## config.mk

```make
export PLATFORM = asap7
export DESIGN_NAME = rtc_bus_arbiter_flat
export DESIGN_NICKNAME = d
export VERILOG_FILES = /design/src/rtl/rtc_bus_arbiter_pkg.sv /design/src/rtl/rtc_bus_arbiter_if.sv /design/src/rtl/rtc_bus_arbiter_prio_sel.sv /design/src/rtl/rtc_bus_arbiter.sv /design/src/flat_wrapper.sv
export SDC_FILE = /design/constraint.sdc
export NUM_CORES = 1
export LEC_CHECK = 0
export ABC_CLOCK_PERIOD_IN_PS = 340
export BUFFER_PORTS_ARGS = -buffer_cell BUFx2_ASAP7_75t_R
export CAP_MARGIN = 20
export CORE_ASPECT_RATIO = 1.1
export CORE_MARGIN = 2
export CORE_UTILIZATION = 45
export CORNER = BC
export CTS_CLUSTER_SIZE = 10
export DETAILED_ROUTE_END_ITERATION = 8
export GPL_TIMING_DRIVEN = 0
export HOLD_SLACK_MARGIN = 15.0
export PLACE_DENSITY = 0.72
export SLEW_MARGIN = 20
export SYNTH_ARGS = -nofsm -noshare
export SYNTH_HDL_FRONTEND = slang
export SYNTH_SLANG_ARGS = --single-unit
```

## constraint.sdc

```tcl
# times in ps, capacitances in fF
create_clock -name CLK -period 340 [get_ports CLK]
set_input_delay 68 -clock CLK [delete_from_list [all_inputs] [get_ports CLK]]
set_output_delay 68 -clock CLK [all_outputs]
set_load 1 [all_outputs]
```

## src/rtl/rtc_bus_arbiter_pkg.sv

```systemverilog
// Shared types and constants for the RTC controller-port arbiter.
// Holds state encodings, requester indices and parameter defaults.
package rtc_bus_arbiter_pkg;

    localparam int NUM_REQ = 3;

    localparam int REQ_IRQ = 0;
    localparam int REQ_USR = 1;
    localparam int REQ_SWP = 2;

    localparam int ACC_HOLD_DEF   = 7;
    localparam int TIMEOUT_DEF    = 255;
    localparam int STARVE_LIM_DEF = 4;

    typedef enum logic [2:0] {
        ST_IDLE   = 3'd0,
        ST_LATCH  = 3'd1,
        ST_ACCESS = 3'd2,
        ST_WAIT   = 3'd3,
        ST_FIN    = 3'd4,
        ST_GAP    = 3'd5
    } state_e;

    // AND-OR pick of one 8-bit lane from a packed per-requester bus.
    function automatic logic [7:0] byte_sel(input logic [NUM_REQ*8-1:0] v,
                                            input logic [NUM_REQ-1:0]   sel);
        logic [7:0] r;
        r = '0;
        for (int i = 0; i < NUM_REQ; i++)
            r |= v[8*i +: 8] & {8{sel[i]}};
        return r;
    endfunction

endpackage

```

## src/rtl/rtc_bus_arbiter_if.sv

```systemverilog
// Requester and RTC-controller signal bundle for the arbiter.
// slave = arbiter side, master = requesters plus controller side.
interface rtc_bus_arbiter_if;
    logic [2:0]  REQ;
    logic [23:0] ADDR;
    logic [2:0]  WR;
    logic [23:0] WDATA;
    logic [2:0]  GNT;
    logic [2:0]  DONE;
    logic        ERR;
    logic [7:0]  RDATA;
    logic [7:0]  Dir;
    logic        RW;
    logic [7:0]  DOUT;
    logic        Acceso;
    logic [7:0]  DIN;
    logic        FRW;

    modport slave (
        input  REQ, ADDR, WR, WDATA, DIN, FRW,
        output GNT, DONE, ERR, RDATA, Dir, RW, DOUT, Acceso
    );

    modport master (
        output REQ, ADDR, WR, WDATA, DIN, FRW,
        input  GNT, DONE, ERR, RDATA, Dir, RW, DOUT, Acceso
    );
endinterface

```

## src/rtl/rtc_bus_arbiter_prio_sel.sv

```systemverilog
// Combinational winner select: fixed priority IRQ > user > sweep,
// except a starved sweep request wins outright.
module rtc_prio_sel
    import rtc_bus_arbiter_pkg::*;
(
    input  logic [NUM_REQ-1:0] i_req,
    input  logic               i_starve,
    output logic [NUM_REQ-1:0] o_win
);

    always_comb begin
        o_win = '0;
        if (i_starve && i_req[REQ_SWP])
            o_win[REQ_SWP] = 1'b1;
        else if (i_req[REQ_IRQ])
            o_win[REQ_IRQ] = 1'b1;
        else if (i_req[REQ_USR])
            o_win[REQ_USR] = 1'b1;
        else if (i_req[REQ_SWP])
            o_win[REQ_SWP] = 1'b1;
    end

endmodule

```

## src/rtl/rtc_bus_arbiter.sv

```systemverilog
// Single-owner arbiter/sequencer for the RTC Dir/Acceso/FRW port:
// latch winner, hold Acceso, wait for FRW or timeout, pulse DONE.
module rtc_bus_arbiter
    import rtc_bus_arbiter_pkg::*;
#(
    parameter int ACC_HOLD   = ACC_HOLD_DEF,
    parameter int TIMEOUT    = TIMEOUT_DEF,
    parameter int STARVE_LIM = STARVE_LIM_DEF
) (
    input  logic             CLK,
    input  logic             RST,
    rtc_bus_arbiter_if.slave bus
);

    state_e               r_state, w_next;
    logic [3:0]           r_hold;
    logic [7:0]           r_to;
    logic [2:0]           r_starve;
    logic                 r_pend;
    logic [NUM_REQ-1:0]   r_gnt, r_done;
    logic                 r_err, r_rw, r_acc;
    logic [7:0]           r_rdata, r_dir, r_dout;

    logic [NUM_REQ-1:0]   w_win;
    logic                 w_starve, w_hold_last, w_to_last, w_frw_hit;
    logic                 w_latch_en, w_fin_go, w_cap;

    assign w_starve    = (r_starve == 3'(STARVE_LIM));
    assign w_hold_last = (r_hold == 4'(ACC_HOLD - 1));
    assign w_to_last   = (r_to == 8'(TIMEOUT - 1));
    assign w_frw_hit   = bus.FRW | r_pend;

    rtc_prio_sel u_prio (
        .i_req    (bus.REQ),
        .i_starve (w_starve),
        .o_win    (w_win)
    );

    always_ff @(posedge CLK or posedge RST) begin
        if (RST) r_state <= ST_IDLE;
        else     r_state <= w_next;
    end

    always_comb begin
        w_next = r_state;
        case (r_state)
            ST_IDLE:   if (|bus.REQ) w_next = ST_LATCH;
            ST_LATCH:  w_next = ST_ACCESS;
            ST_ACCESS: if (w_hold_last) w_next = ST_WAIT;
            ST_WAIT:   if (w_frw_hit || w_to_last) w_next = ST_FIN;
            ST_FIN:    w_next = ST_GAP;
            ST_GAP:    w_next = ST_IDLE;
            default:   w_next = ST_IDLE;
        endcase
    end

    always_comb begin
        w_latch_en = 1'b0;
        w_fin_go   = 1'b0;
        w_cap      = 1'b0;
        case (r_state)
            ST_IDLE: w_latch_en = |bus.REQ;
            ST_WAIT: begin
                w_fin_go = w_frw_hit | w_to_last;
                w_cap    = w_frw_hit & ~r_rw;
            end
            default: ;
        endcase
    end

    // Counters; to_cnt tops out at TIMEOUT (<= 255), so it never wraps.
    always_ff @(posedge CLK or posedge RST) begin
        if (RST) begin
            r_hold   <= '0;
            r_to     <= '0;
            r_pend   <= 1'b0;
            r_starve <= '0;
        end else begin
            r_hold <= (r_state == ST_ACCESS && !w_hold_last) ? r_hold + 4'd1 : 4'd0;
            r_to   <= (r_state == ST_WAIT) ? r_to + 8'd1 : 8'd0;
            if (r_state == ST_ACCESS && bus.FRW)
                r_pend <= 1'b1;
            else if (r_state != ST_ACCESS && r_state != ST_WAIT)
                r_pend <= 1'b0;
            if (r_state == ST_FIN) begin
                if (r_gnt[REQ_SWP])
                    r_starve <= '0;
                else if (bus.REQ[REQ_SWP] && !w_starve)
                    r_starve <= r_starve + 3'd1;
            end
        end
    end

    // Controller-facing datapath; Dir/RW/DOUT only load on the IDLE->LATCH edge.
    always_ff @(posedge CLK or posedge RST) begin
        if (RST) begin
            r_gnt   <= '0;
            r_dir   <= '0;
            r_rw    <= 1'b0;
            r_dout  <= '0;
            r_acc   <= 1'b0;
            r_done  <= '0;
            r_err   <= 1'b0;
            r_rdata <= '0;
        end else begin
            if (w_latch_en) begin
                r_gnt  <= w_win;
                r_dir  <= byte_sel(bus.ADDR, w_win);
                r_rw   <= |(bus.WR & w_win);
                r_dout <= byte_sel(bus.WDATA, w_win);
            end else if (r_state == ST_FIN) begin
                r_gnt  <= '0;
            end
            r_acc  <= (w_next == ST_ACCESS);
            r_done <= w_fin_go ? r_gnt : '0;
            r_err  <= w_fin_go & ~w_frw_hit;
            if (w_cap)
                r_rdata <= bus.DIN;
        end
    end

    assign bus.GNT    = r_gnt;
    assign bus.DONE   = r_done;
    assign bus.ERR    = r_err;
    assign bus.RDATA  = r_rdata;
    assign bus.Dir    = r_dir;
    assign bus.RW     = r_rw;
    assign bus.DOUT   = r_dout;
    assign bus.Acceso = r_acc;

endmodule

```

## src/flat_wrapper.sv

```systemverilog
// flat-port wrapper written by rule: the top's interface ports become plain ports
module rtc_bus_arbiter_flat import rtc_bus_arbiter_pkg::*;
#(
    parameter int ACC_HOLD   = ACC_HOLD_DEF,
    parameter int TIMEOUT    = TIMEOUT_DEF,
    parameter int STARVE_LIM = STARVE_LIM_DEF
)
  (CLK, RST, bus_REQ, bus_ADDR, bus_WR, bus_WDATA, bus_DIN, bus_FRW, bus_GNT, bus_DONE, bus_ERR, bus_RDATA, bus_Dir, bus_RW, bus_DOUT, bus_Acceso);
  rtc_bus_arbiter_if bus_i ();
  input  logic CLK;
  input  logic RST;
  input wire logic [$bits(bus_i.REQ)-1:0] bus_REQ;
  input wire logic [$bits(bus_i.ADDR)-1:0] bus_ADDR;
  input wire logic [$bits(bus_i.WR)-1:0] bus_WR;
  input wire logic [$bits(bus_i.WDATA)-1:0] bus_WDATA;
  input wire logic [$bits(bus_i.DIN)-1:0] bus_DIN;
  input wire logic [$bits(bus_i.FRW)-1:0] bus_FRW;
  output wire logic [$bits(bus_i.GNT)-1:0] bus_GNT;
  output wire logic [$bits(bus_i.DONE)-1:0] bus_DONE;
  output wire logic [$bits(bus_i.ERR)-1:0] bus_ERR;
  output wire logic [$bits(bus_i.RDATA)-1:0] bus_RDATA;
  output wire logic [$bits(bus_i.Dir)-1:0] bus_Dir;
  output wire logic [$bits(bus_i.RW)-1:0] bus_RW;
  output wire logic [$bits(bus_i.DOUT)-1:0] bus_DOUT;
  output wire logic [$bits(bus_i.Acceso)-1:0] bus_Acceso;
  assign bus_i.REQ = bus_REQ;
  assign bus_i.ADDR = bus_ADDR;
  assign bus_i.WR = bus_WR;
  assign bus_i.WDATA = bus_WDATA;
  assign bus_i.DIN = bus_DIN;
  assign bus_i.FRW = bus_FRW;
  assign bus_GNT = bus_i.GNT;
  assign bus_DONE = bus_i.DONE;
  assign bus_ERR = bus_i.ERR;
  assign bus_RDATA = bus_i.RDATA;
  assign bus_Dir = bus_i.Dir;
  assign bus_RW = bus_i.RW;
  assign bus_DOUT = bus_i.DOUT;
  assign bus_Acceso = bus_i.Acceso;
  rtc_bus_arbiter #(.ACC_HOLD(ACC_HOLD), .TIMEOUT(TIMEOUT), .STARVE_LIM(STARVE_LIM)) u_core (.CLK(CLK), .RST(RST), .bus(bus_i));
endmodule
```

Word level (Yosys, flattened, before mapping)
Cells that the tools add are included.
- add/sub/neg operators: 3
- equality and inequality tests: 10
- muxes and demuxes: 23
- bitwise logic cells: 17
- reduce and logical (&&, ||, !) cells: 15
- operator list (cell ; number):
    8-bit AND ; 6
    8-bit bitwise OR ; 4
    3-bit two-way mux ; 8
    3-bit case mux with 5 select lines ; 1
    1-bit two-way mux ; 10
    3-bit by 2-bit == test with 1-bit output (second input constant) ; 3
    8-bit by 1-bit adder with 8-bit output (second input constant) ; 1
    8-bit == test (second input constant) ; 1
    8-bit two-way mux ; 1
    3-bit == test (second input constant) ; 2
    3-bit by 2-bit != test with 1-bit output (second input constant) ; 2
    2-bit nonzero test ; 3
    3-bit OR reduction ; 2
    1-bit logical AND ; 5
    4-bit by 1-bit adder with 4-bit output (second input constant) ; 1
    4-bit by 3-bit == test with 1-bit output (second input constant) ; 1
    2-bit two-way mux ; 2
    4-bit two-way mux ; 1
    3-bit by 1-bit adder with 3-bit output (second input constant) ; 1
    3-bit AND ; 1
    3-bit by 1-bit == test with 1-bit output (second input constant) ; 1
    3-bit logical NOT ; 1
    1-bit AND ; 2
    1-bit logical NOT ; 2
    other kinds (4) ; 6
- bits in registers: 52
- bits of input ports: 65
- output and inout port bits: 33

Depth between registers and ports, before layout
Gate-level depths: netlist of the first run.
- depth in word-level cells: 7
- mapped depth: 7
- depth with buffers taken out: 4

By module
A second synthesis of the first run with hierarchy kept.
- cells, all modules: 269
- area total of the unflattened synthesis: 39.104 sq um
- modules (own cells, without submodules) (module ; instances ; cells each ; area an instance (sq um) ; seq. area each (sq um)):
    rtc_bus_arbiter ; 1 ; 263 ; 38.593 ; 19.712
    rtc_prio_sel ; 1 ; 6 ; 0.510 ; 0.000

Worst setup path after synthesis of the first run
No wires, ideal clock.
- path kind: input -> register
- from: input bus_REQ[2]
- to: register u_core.r_dout[0] (netlist: u_core.bus.DOUT[0])
- arrival: 193.4 ps
- setup slack: 131.9 ps
- stages on the path: 7
- buffers on the path: 3
- cells stage by stage: OR3x1 > AND4x1 > BUFx3 > AND4x1 > BUFx6f > BUFx12f > AO211x2
- longest elaborated chain between the ends: 6
- elaborated cells on any way between the ends: 13
- classes of those cells: 6 x mux; 5 x bitwise; 2 x reduce/logical
- ends and longest elaborated chain (element ; RTL line ; source):
    from (decl) ; flat_wrapper.sv:12 ; input wire logic [$bits(bus_i.REQ)-1:0] bus_REQ;
    1-bit two-way mux ; rtc_bus_arbiter_prio_sel.sv:19 ; else if (i_req[REQ_SWP])
    1-bit two-way mux ; rtc_bus_arbiter_prio_sel.sv:17 ; else if (i_req[REQ_USR])
    2-bit two-way mux ; rtc_bus_arbiter_prio_sel.sv:15 ; else if (i_req[REQ_IRQ])
    1-bit two-way mux ; rtc_bus_arbiter_prio_sel.sv:13 ; if (i_starve && i_req[REQ_SWP])
    8-bit AND ; rtc_bus_arbiter_pkg.sv:30 ; r |= v[8*i +: 8] & {8{sel[i]}};
    8-bit bitwise OR ; rtc_bus_arbiter_pkg.sv:30 ;
    to (signal assigned) ; rtc_bus_arbiter.sv:110 ; r_dout <= byte_sel(bus.WDATA, w_win);
    to (decl) ; rtc_bus_arbiter.sv:22 ; logic [7:0] r_rdata, r_dir, r_dout;
Parallel ways exist; a longest one is shown, timed or not.
A chain may end at the register's enable or synchronous reset.

Worst setup path in the final report of the first run
- from: register u_core.r_gnt[2] (netlist: u_core.bus.GNT[2])
- to: output bus_GNT[2]
- RTL lines (element ; RTL line ; source):
    from (decl) ; rtc_bus_arbiter.sv:20 ; logic [NUM_REQ-1:0] r_gnt, r_done;
    from (signal assigned) ; rtc_bus_arbiter.sv:107 ; r_gnt <= w_win;
    to (decl) ; flat_wrapper.sv:18 ; output wire logic [$bits(bus_i.GNT)-1:0] bus_GNT;
No word-level cell between the ends.

==> results.md, run 1 <==
- For the pin with the worst max-slew slack, the measured transition is roughly 89 ps.
- The compound-gate portion of the synthesized area is 0.240.
- The detail-routed net length per standard cell is about 1.9 um.
- From bottom edge to top edge, the die measures 13.9 um.
- The count of vias placed by the detailed router is 3034.
- The die area is 182 um^2.
- After synthesis, the share of flip-flops with an asynchronous set or reset is 1.00.
- The number of global-route vias before repair is between 2000 and 3000.
- Buffers inserted during clock tree synthesis total 5.
- The sequential fraction of the synthesis area is 0.488.
- Input and output buffers added on the ports amount to between 90 and 100.
- Clock skew on the completed layout was measured at 5.15 ps.
- The final setup TNS is 0 ps.
- The clock-pin slew on the worst setup and hold paths is roughly 37 ps.
- The distinct cell type count of the synthesized netlist is 28.
- The flow ran to the end, and the final reports show no timing, DRC or antenna violations.
- Counting cells, the worst reg-to-reg path comes to 6.
- The gate count after technology mapping is between 200 and 300.
- Excluding fillers, the count of instances in the completed layout stands at 492.
- The required time at the worst-slack endpoint is 272 ps.
- Setup violations remaining at the end of the flow were counted as 0.
- The effective utilization at floorplan is 0.464.
- The total leakage power is around 23 nW.
- The cell sitting at the root of the clock tree is a BUFx2.
- In the global route stage, overall resource usage came out at 0.0621.
- The total overflow left after global routing is 0.
- The synthesized cell area is 40.4 um^2.
- The setup path with the least slack is of type reg2out.
- Of the total synthesized cell area, the portion taken by AND, OR, NAND and NOR gates is 0.164.
- The wire length of the first global-routing pass is 1460 um.
- The clock tree from TritonCTS is done.
- The final design instance area without fill is around 53 um^2.
- The number of DRC markers in iteration 0 is 72.
- Across the VDD grid, the largest voltage drop is around 5.7 mV.
- The area growth from synthesis to layout is 30.6%.
- In this run the remaining antenna-violating nets after routing total 0.
- The slack of the critical path is between 100 and 150 ps.
- After detailed routing, the number of remaining DRC violations is 0.
- For this run, the top clock speed supported by timing is 4770 MHz.
- In the routed layout, each cell is associated on average with a via count of 6.17.
- The peak fanout along the critical path is 5.
- STA classifies the critical path endpoint as a primary output.
- Before CTS, the worst setup slack after placement is between 100 and 150 ps.
- The cell area reported after detailed placement is between 50 and 60 um^2.
- The final-report max-slew violation count was 0.
- In this run the deepest clock path goes through 2 buffers.
- After legalization and detailed placement, the total HPWL measured approximately 740 um.
- The pin count of the biggest net entering global routing is 30.
- The die is ~13 um wide.
- The power per cell area is 20400 mW/mm^2.
- The boundary pin count is between 90 and 100.
- The mean instance size in the synthesized netlist is roughly 0.15 um^2.
- STA classifies the critical path startpoint as a flip-flop.
- The main combinational cell family by area after synthesis is compound AO/OA/AOI/OAI gates.
- In this run the post-CTS setup repair buffer count came out at 0.
- Counting every sink on the clock net gives 52.
- The share of the cycle needed by the critical path after routing is 0.616.
- For the worst-skew pair, the clock arrives at the later sink with an insertion delay of roughly 44 ps.
- The standard cell core area is between 80 and 90 um^2.
- Of the cells placed in the final design, the portion with a size suffix greater than 1 is 0.400.
- For this run, the number of Yosys warnings is 1.
- The number of placed cells counting well taps is a little under 500.
- Summed over all layers, the routed wires come to 929 um.
- The tightest min-delay check is of the in2async type.
- The arrival time at the worst endpoint is approximately 140 ps.
- The final weighted congestion in routability-driven placement is between 0.5 and 0.6.
- Measured against its own limit, the worst slew margin works out to 0.721.
- The flop and latch count out of synthesis is 52.
- The net count of the finished layout is between 400 and 500.
- The number of antenna diodes in the final layout is 0.
- In this run the core area contains 36 standard-cell rows.
- Post-CTS repair changed the size of 0 cells.
- Before antenna repair, the detailed router went through 2 iterations.
- Setup repair after global routing left no endpoint under its margin.
- The dominant register cell in the synthesized netlist is DFFASRHQNx1.
- The final hold violation count is 0.
- The max-cap check violation count is 0.
- In this run, post-CTS hold repair placed 0 buffers.
- The clock period minus worst slack is 209 ps.
- Of the total synthesized cell area, the portion taken by full adders, half adders and majority gates is 0.
- The H-tree generated during clock tree synthesis spans 2 levels.
- Of the total synthesized cell area, the portion taken by XOR and XNOR cells is 0.0198.
layout make-up:
cell class	count	area, um^2
inverter	48	2.11
timing repair buffer	98	7.39
clock buffer	5	0.365
tap	72	2.10
buffer	15	1.43
multi-input combinational	147	17.1
clock inverter	3	0.277
sequential	52	19.7
tie	52	2.27
fill	505	34.3
critical path: stages, from the launching register on:
cell and delay (ps):
DFFASRHQNx1 59, INVx1 20, BUFx2 18
path summary, 6_finish.rpt:
| check | slack [ps] | endpoint | startpoint |
|---|---|---|---|
| max | 131 | bus_GNT[2] | u_core.bus.GNT[2] |
| min | 33 | u_core.bus.Dir[5] | RST |
| max reg2reg | 134 | u_core.bus.Dir[0] | u_core.r_state[2] |
| min reg2reg | 35 | u_core.bus.DONE[0] | u_core.bus.GNT[0] |
| max in group asynchronous | 243 | u_core.r_to[7] | RST |
| min in group CLK | 34 | u_core.bus.RDATA[3] | bus_DIN[3] |
layer usage:
| metal | global-route usage | vias to the layer above | routed length [um] |
|---|---|---|---|
| M5 | 0.0463 | 0 | 107 |
| M7 | 0 | - | 0 |
| M6 | 0 | 0 | 0 |
| M2 | 0.131 | 1606 | 320 |
| M1 | - | 1154 | - |
| M4 | 0.0167 | 75 | 79 |
| M3 | 0.114 | 199 | 422 |
synth_stat cells, types with 3 or more instances:
cell type,n,area (um^2)
DFFASRHQNx1,52,19.7
INVx1,48,2.10
NOR2x1,24,2.10
AO32x1,18,2.10
AO211x2,17,3.97
AO21x1,16,1.40
OA21x2,10,1.02
AND3x1,9,0.787
AND2x2,8,0.700
BUFx2,8,0.583
OR3x1,8,0.700
NAND2x1,6,0.525
BUFx3,5,0.437
OR2x2,5,0.437
AND4x1,4,0.408
AO22x1,4,0.525
XOR2x2,4,0.642
OAI21x1,3,0.350
OR4x1,3,0.306
state kept, by name (all words and copies together) (netlist names), 4 cells and up:
register,count
u_core.r_hold,4
u_core.r_to,8
u_core.bus.DOUT,8
u_core.bus.RDATA,8
u_core.bus.Dir,8
layout by cell type (no fill, tap or decap), types with 9 or more instances in the layout:
master,n
OA21x2,10
AND3x1,9
NOR2x1,24
BUFx2,110
AO32x1,18
AO21x1,16
AO211x2,17
DFFASRHQNx1,52
INVx1,47
TIEHIx1,52
cell families (layout without fill, tap and decap cells):
group                     count (synthesis)  in the layout
AOI/OAI and AO/OA                        70             70
xor gates and xnor gates                  5              5
buffers and inverters                    63            169
DFF                                      52             52
other                                     1             52
and+or+nand+nor                          72             72
per-stage QoR:
step / hold slack [ps] / utilization / power (mW)
2_1_floorplan: 39.0 / - / 0.836
3_3_place_gp: 39.7 / 0.595 / 0.975
3_5_place_dp: 40.2 / 0.599 / 0.982
4_1_cts: 33.3 / 0.606 / 1.09
5_1_grt: 30.7 / 0.606 / 1.12
6_report: 32.9 / 0.606 / 1.08
power breakdown:
group | total [mW] | switching (mW) | internal, mW
Sequential | 0.399 | 0.0641 | 0.335
Combinational | 0.572 | 0.272 | 0.300
Clock | 0.108 | 0.0807 | 0.0275
Total | 1.08 | 0.417 | 0.662
No activity file was read; power rests on OpenSTA's default activity.
==> inputs of run 2 (changes only) <==
ABC_CLOCK_PERIOD_IN_PS = 190   (was 340)
PLACE_DENSITY = 0.75   (was 0.72)
clock period = 190 ps   (was 340 ps; I/O delays follow)
==> run 2 against run 1 <==
Register-to-register slack lost 130 ps; clock-buffer cell count is the same; wire length grew 11%; via count grew 8.7%; combinational power grew 96%; sequential power grew 78%; hold slack lost 16 ps; die area is the same; sequential cell count is the same; non-clock buffer count grew 68; critical endpoint is now u_core.bus.Dir[4].
==> results.md, run 2 (synthesized netlist as in run 1, its figures left out) <==
- In the routed design, unresolved DRC markers number 0.
- In the final layout, the multi-input gates occupy about 17 um^2.
- The final-report max-slew violation count is 0.
- The number of inserted diodes is 0.
- The initial utilization of the core area, before any placement, comes to 0.464.
- The total leakage power is around 27 nW.
- The final weighted congestion in routability-driven placement is 0.546.
- The detail route stage leaves a number of antenna-violating nets equal to 0.
- In this run the vertical extent of the chip is 13.9 um.
- The detail-routed net length per standard cell is approximately 1.8 um.
- STA puts the critical path data arrival time at around 220 ps.
- The fraction of final layout cells with drive strength greater than 1 is 0.486.
- In the final layout, flip-flops and latches occupy just under 20 um^2.
- The actual transition at the worst max-transition pin is approximately 76 ps.
- Once placement completed, the tool counted placed cells totaling around 480.
- The final setup skew is approximately 5.0 ps.
- The core region is just under 90 um^2.
- The worst setup path is captured at a flip-flop.
- The CTS buffer count is 5.
- Setup repair after global routing could not meet its margin everywhere.
- The number of filler cells placed in the layout is 471.
- The routed layout has 3299 vias.
- The number of vias per cell after detailed routing is just under 6.
- The setup path with the least slack is of type reg2reg.
- The die outline width is 13.0 um.
- The first global-routing pass estimated 1580 um of wire.
- The clock period minus worst slack is around 190 ps.
- The kind of start point of the critical path is a flip-flop.
- The highest ir drop seen on vdd is 8.91 mV.
- Of all nets on the critical path, the largest fanout is 10.
- roughly 100 I/O pins were placed.
- Across all register-to-register paths, the minimum setup slack is 3 ps.
- The share of the cycle needed by the critical path after routing is 0.984.
- The slack of the critical path is 2.96 ps.
- The overflow left after global routing is 0.
- The total setup violations reported at the end of the flow is 0.
- The final layout contains routed wiring with a total length of between 1000 and 1500 um.
- The most common cell after layout, fill and taps aside is BUFx2.
- The number of global-route vias before repair is about 3200.
- The later pin in the worst-skew pair is clocked with a latency of 45 ps.
- The cell area reported after detailed placement is between 50 and 60 um^2.
- The die covers about 180 um^2.
- The worst setup timing slack at the placement stage is -16.5 ps.
- The relative max-transition margin is 0.762.
- The post-route non-filler standard cell count is 560.
- In this design, the largest share of critical-path delay is due to simple AND/OR/NAND/NOR gates.
- The number of iterations in the first detailed-routing pass is 4.
- The critical path buffer and inverter count is 3.
- The final hold violation count is 0.
- Entering global routing, the biggest net connects 33 pins.
- On the worst path, the slowest cell contributes a delay of roughly 45 ps.
- The flow ran to the end, and the final reports show no timing, DRC or antenna violations.
- Relative to the synthesized area, the layout overhead comes to 44.6%.
- TritonCTS built the clock tree.
- For this run, the total global-route usage over all layers was measured as 0.0671.
- The H-tree was split into 2 levels.
- The number of DRC markers in iteration 0 is 33.
- Final hold analysis gives a worst-case slack of ~17 ps.
- At the worst endpoint, the required time is between 200 and 250 ps.
- In this run the clock root is driven by a BUFx2.
- The min-delay analysis places its worst path in the category in2reg.
- Walking the worst path, the cells encountered are BUFx3, AND4x2, AND4x1, BUFx6f, BUFx12f, AO211x2.
- The max-cap check violation count is 0.
- The power per cell area is 34900 mW/mm^2.
- The final design instance area without fill is around 60 um^2.
- The clock sink count is between 50 and 60.
- The total power is 2.04 mW.
- For this run, the top clock speed supported by timing is roughly 5300 MHz.
- The cell type of the slowest stage on the worst timing path is DFFASRHQNx1.
- Leaving out fill and tap cells, the most frequent cells in the layout are 165 x BUFx2, 52 x DFFASRHQNx1, 52 x TIEHIx1.
- The number of standard-cell rows in the floorplan is 36.
- The clock-pin slew on the worst setup and hold paths is 39 ps.
- The total number of nets in the final design is between 500 and 600.
- Detailed placement ended at an HPWL of roughly 770 um.
- The maximum count of clock buffers along a single path is 2.
- During placement, the flow inserted port buffers numbering between 90 and 100.
## run 2: cell types whose count changed in the layout (fill, tap and decap cells not counted), sizes merged
cell and change:
BUF +68, INV -1, CKINVDC +1
## run 2: path summary, 6_finish.rpt
kind,startpoint,depth (start not counted),to
max,u_core.r_state[0],6,u_core.bus.Dir[4]
max in group asynchronous,RST,5,u_core.r_to[3]
min in group asynchronous,RST,4,u_core.bus.Dir[1]
min reg2reg,u_core.bus.GNT[0],1,u_core.bus.DONE[0]
min,bus_WR[0],3,u_core.bus.RW
max reg2reg,u_core.r_state[0],6,u_core.bus.Dir[4]
## run 2: worst min-delay path, stage by stage
cell	delay [ps]
BUFx2	10
AO32x1	14
AO211x2	14
## run 2: layer usage
layer	share of wire	global-route usage	routed length [um]
M2	0.31	0.128	320
M5	0.087	0.0370	90
M7	0	0	0
M3	0.51	0.144	530
M4	0.085	0.0176	88
M6	0	0	0
## run 2: where the power goes
part	internal [mW]	switching [mW]	leakage [nW]
clock	0.0529	0.151	0.480
combinational	0.601	0.522	20.4
sequential	0.599	0.111	5.81
total	1.25	0.784	26.7
## run 2: layout make-up
type	instances	area share
inverters	48	0.0362
repair buffers	167	0.216
plain buffers	14	0.0262
tie cells	52	0.0389
multi-input cells	147	0.293
well taps	72	0.0359
clock buffers	5	0.00624
flip-flops and latches	52	0.337
clock inverters	3	0.00923
## run 2: stage by stage
step / TNS [ps] / utilization
2_1_floorplan: 0 / -
3_3_place_gp: -139 / 0.595
3_5_place_dp: -154 / 0.599
4_1_cts: -0.571 / 0.653
5_1_grt: -3.03 / 0.671
6_report: 0 / 0.671
## run 2: timing repair
item | in CTS | in global routing
hold buffers | 42 | 16
pin swaps | 1 | 0
resized for setup | 4 | 4
setup endpoints to repair | 11 | 20
endpoints found under the hold margin | 46 | 14
setup buffers | 7 | 4
==> inputs of run 3 (changes only) <==
SKIP_CTS_REPAIR_TIMING = 1   (was default)
SLEW_MARGIN = default   (was 20)
SYNTH_HIERARCHICAL = 1   (was default)
SYNTH_MINIMUM_KEEP_SIZE = 0   (was default)
==> run 3 against run 2 <==
Register-to-register slack hardly changed; die area is 2.3% lower; total power shrank 0.97%; area after synthesis shrank 3.2%; non-clock buffer count fell by 50; clock power is 29% higher; global-route usage shrank 0.71 points; clock-buffer cell count grew 3; final cell count decreased by 8.6%; core utilization is 2.5 points lower; highest routed layer unchanged.
==> results.md, run 3 <==
- For the pin with the worst max-slew slack, the measured transition is approximately 100 ps.
- In this run the number of H-tree levels came out at 2.
- Fill cells in the final layout number roughly 490.
- The sequential fraction of the synthesis area is 0.504.
- The total leakage power is 25.2 nW.
- The multi-input combinational cell area is around 16 um^2.
- The synthesized netlist contains 28 unique library cells.
- The vertical extent of the die is between 10 and 15 um.
- The area share of the leading cell type in the synthesized netlist is 0.504.
- The total number of nets in the final design is 506.
- In this run the remaining antenna-violating nets after routing total 0.
- The flow ran to the end, and the final reports show no timing, DRC or antenna violations.
- The total power is 2.02 mW.
- The required time at the worst-slack endpoint is around 230 ps.
- Counting tap cells, the placed design contains a total of 489 instances.
- The final setup skew is approximately 4.6 ps.
- The master cell of the clock root buffer is BUFx2.
- The later-pin clock latency in the skew report is 43 ps.
- 0 antenna diodes ended up in the layout.
- The kind of start point of the critical path is a flip-flop.
- Before CTS, the worst setup slack after placement is -13.1 ps.
- The synthesized design contains between 50 and 60 register bits.
- Entering global routing, the biggest net connects 21 pins.
- The first global-routing pass estimated roughly 1400 um of wire.
- The final weighted congestion in routability-driven placement is 0.540.
- The effective utilization at floorplan is 0.470.
- The synthesized netlist occupies a cell area of approximately 40 um^2.
- The sum of net half-perimeters after detailed placement is roughly 740 um.
- The arrival time at the worst endpoint is approximately 230 ps.
- The count of input and output buffers is 97.
- The clock tree from TritonCTS is done.
- The total setup violations reported at the end of the flow is 0.
- The routed design has 930 um of wire.
- The clock sink count is 52.
- The yosys synthesis warning count is 34.
- Compared with the post-synthesis result, the final layout area differs by 37.2%.
- Across all layers, the routed design uses just over 3000 vias.
- The dominant register cell in the synthesized netlist is DFFASRHQNx1.
- The fraction of final layout cells with drive strength greater than 1 is 0.462.
- In this run the core area contains 35 standard-cell rows.
- The cell count after synthesis came out at approximately 270.
- The commonest cells after synthesis are 52 x DFFASRHQNx1, 48 x INVx1, 32 x AO21x1, 27 x OA21x2.
- TritonCTS created 5 clock buffers.
- The final routed DRC violation total is 0.
- The element type at the critical path end is a flip-flop.
- The maximum count of clock buffers along a single path is 2.
- Power spread over the standard cell area amounts to between 30000 and 40000 mW/mm^2.
- The critical path in this run is classified as reg2reg.
- The number of DRC markers in iteration 0 is 78.
- The area share of and/or/nand/nor cells after synthesis is 0.145.
- The sequential cell area in the final layout is about 20 um^2.
- The number of iterations in the first detailed-routing pass is 4.
- The worst hold path class is in2reg.
- By area, the combinational part of the netlist is dominated by compound AO/OA/AOI/OAI gates.
- By area the synthesized netlist is led by DFFASRHQNx1 50%, AO222x2 7.6%, AO21x1 7.2%.
- In the routed layout, each cell is associated on average with a via count of 6.05.
- The most frequent cell after synthesis is DFFASRHQNx1.
- The most common cell after layout, fill and taps aside is BUFx2.
- The detail-routed net length per standard cell is 1.82 um.
- Final hold analysis gives a worst-case slack of 17.4 ps.
- The library cells used most frequently in the layout, excluding fill and tap cells, are 117 x BUFx2, 52 x DFFASRHQNx1, 52 x TIEHIx1.
- The biggest area contributor in the post-synthesis netlist is DFFASRHQNx1.
- The post-route non-filler standard cell count is between 500 and 600.
- The final-report max-slew violation count was 0.
- The die is roughly 13 um wide.
- Of all flip-flops after synthesis, the portion carrying an async set or reset was 1.00.
- In this run the tightest slew margin relative to its limit is 0.688.
- The boundary pin count is 98.
- After global routing the overflow that remains totals 0.
- The clock-pin slew on the worst setup and hold paths is about 34 ps.
- In the global route stage, overall resource usage came out at 0.0601.
- After floorplanning, the core was sized to cover around 83 um^2.
- The max-cap check violation count is 0.
- The peak fanout along the critical path is 8.
- The mean instance size in the synthesized netlist is ~0.15 um^2.
- The worst path needs roughly 190 ps of the cycle, external delays included.
- In the finished design, the share of the clock period the worst path needs comes to 0.982.
- The highest attainable clock frequency is 5360 MHz.
- The number of global-route vias before repair is 2813.
- The compound-gate portion of the synthesized area came to 0.243.
- The xor and xnor area share after synthesis is 0.0164.
- The worst path meets setup with roughly 3.3 ps of slack.
- VDD sags by at most just under 8 mV.
- Of the total synthesized cell area, the portion taken by full adders, half adders and majority gates is 0.
- The die area is 178 um^2.
- The final hold violation count was 0.
-- run 3: changes by cell type in the layout (fill, tap and decap cells not counted), sizes merged, moves of 9 or more --
cell,previous run,this run
AND3,9,18
OA21,10,27
AO32,18,0
AO21,16,33
NOR2,24,9
BUF,186,139
AO222,0,17
AO211,17,0
-- run 3: critical path, cell delays in order, from the launching register on --
cell and delay, ps:
DFFASRHQNx1 51, INVx2 11, AND3x1 23, NAND2x1 11, AND3x4 24, BUFx6f 16, AO222x2 30, OA21x2 17
-- run 3: cell families (layout without fill, tap and decap cells) --
logic type,count (synthesis),count (layout)
XOR/XNOR,4,4
AO/OA/AOI/OAI,84,84
other,1,52
flip-flops,52,52
AND/OR/NAND/NOR,63,63
buffers and inverters,65,187
-- run 3: area by class of cell --
cell class | count | share of cell area
clock buffer | 8 | 0.0187
buffer | 14 | 0.0266
sequential | 52 | 0.367
inverter | 48 | 0.0394
tie | 52 | 0.0424
timing repair buffer | 117 | 0.170
multi-input combinational | 151 | 0.298
tap | 70 | 0.0380
-- run 3: per-layer routing --
metal / track usage / vias up / routed length, um
M5: 0.0132 / 0 / 26
M6: 0 / 0 / 0
M1: - / 1214 / -
M4: 0.0564 / 32 / 169
M7: 0 / - / 0
M3: 0.112 / 194 / 411
M2: 0.117 / 1657 / 322
-- run 3: through the flow --
stage	cell area (um^2)	setup TNS, ps	utilization
after global routing	53.7	-10.2	0.645
after detailed placement	51.0	-126	0.613
after global placement	50.5	-116	0.607
after floorplan	41.4	-0.288	-
after CTS	52.0	-168	0.625
final	53.7	0	0.645
-- run 3: path summary, 6_finish.rpt --
check | start | to | depth (start not counted) | slack, ps
min in group asynchronous | RST | u_core/r_to[1] | 3 | 24
hold reg to reg | u_core/bus.GNT[1] | u_core/bus.DONE[1] | 1 | 38
max in group asynchronous | RST | u_core/bus.DONE[2] | 5 | 89
setup / recovery | u_core/r_starve[2] | u_core/bus.DOUT[6] | 7 | 3
setup reg to reg | u_core/r_starve[2] | u_core/bus.DOUT[6] | 7 | 3
hold / removal | bus_FRW | u_core/r_pend | 3 | 17
-- run 3: power breakdown --
part	switching, mW	total, mW	internal, mW	leakage (nW)
clock network	0.130	0.261	0.132	0.826
logic	0.468	1.06	0.592	18.5
registers	0.0856	0.695	0.610	5.92
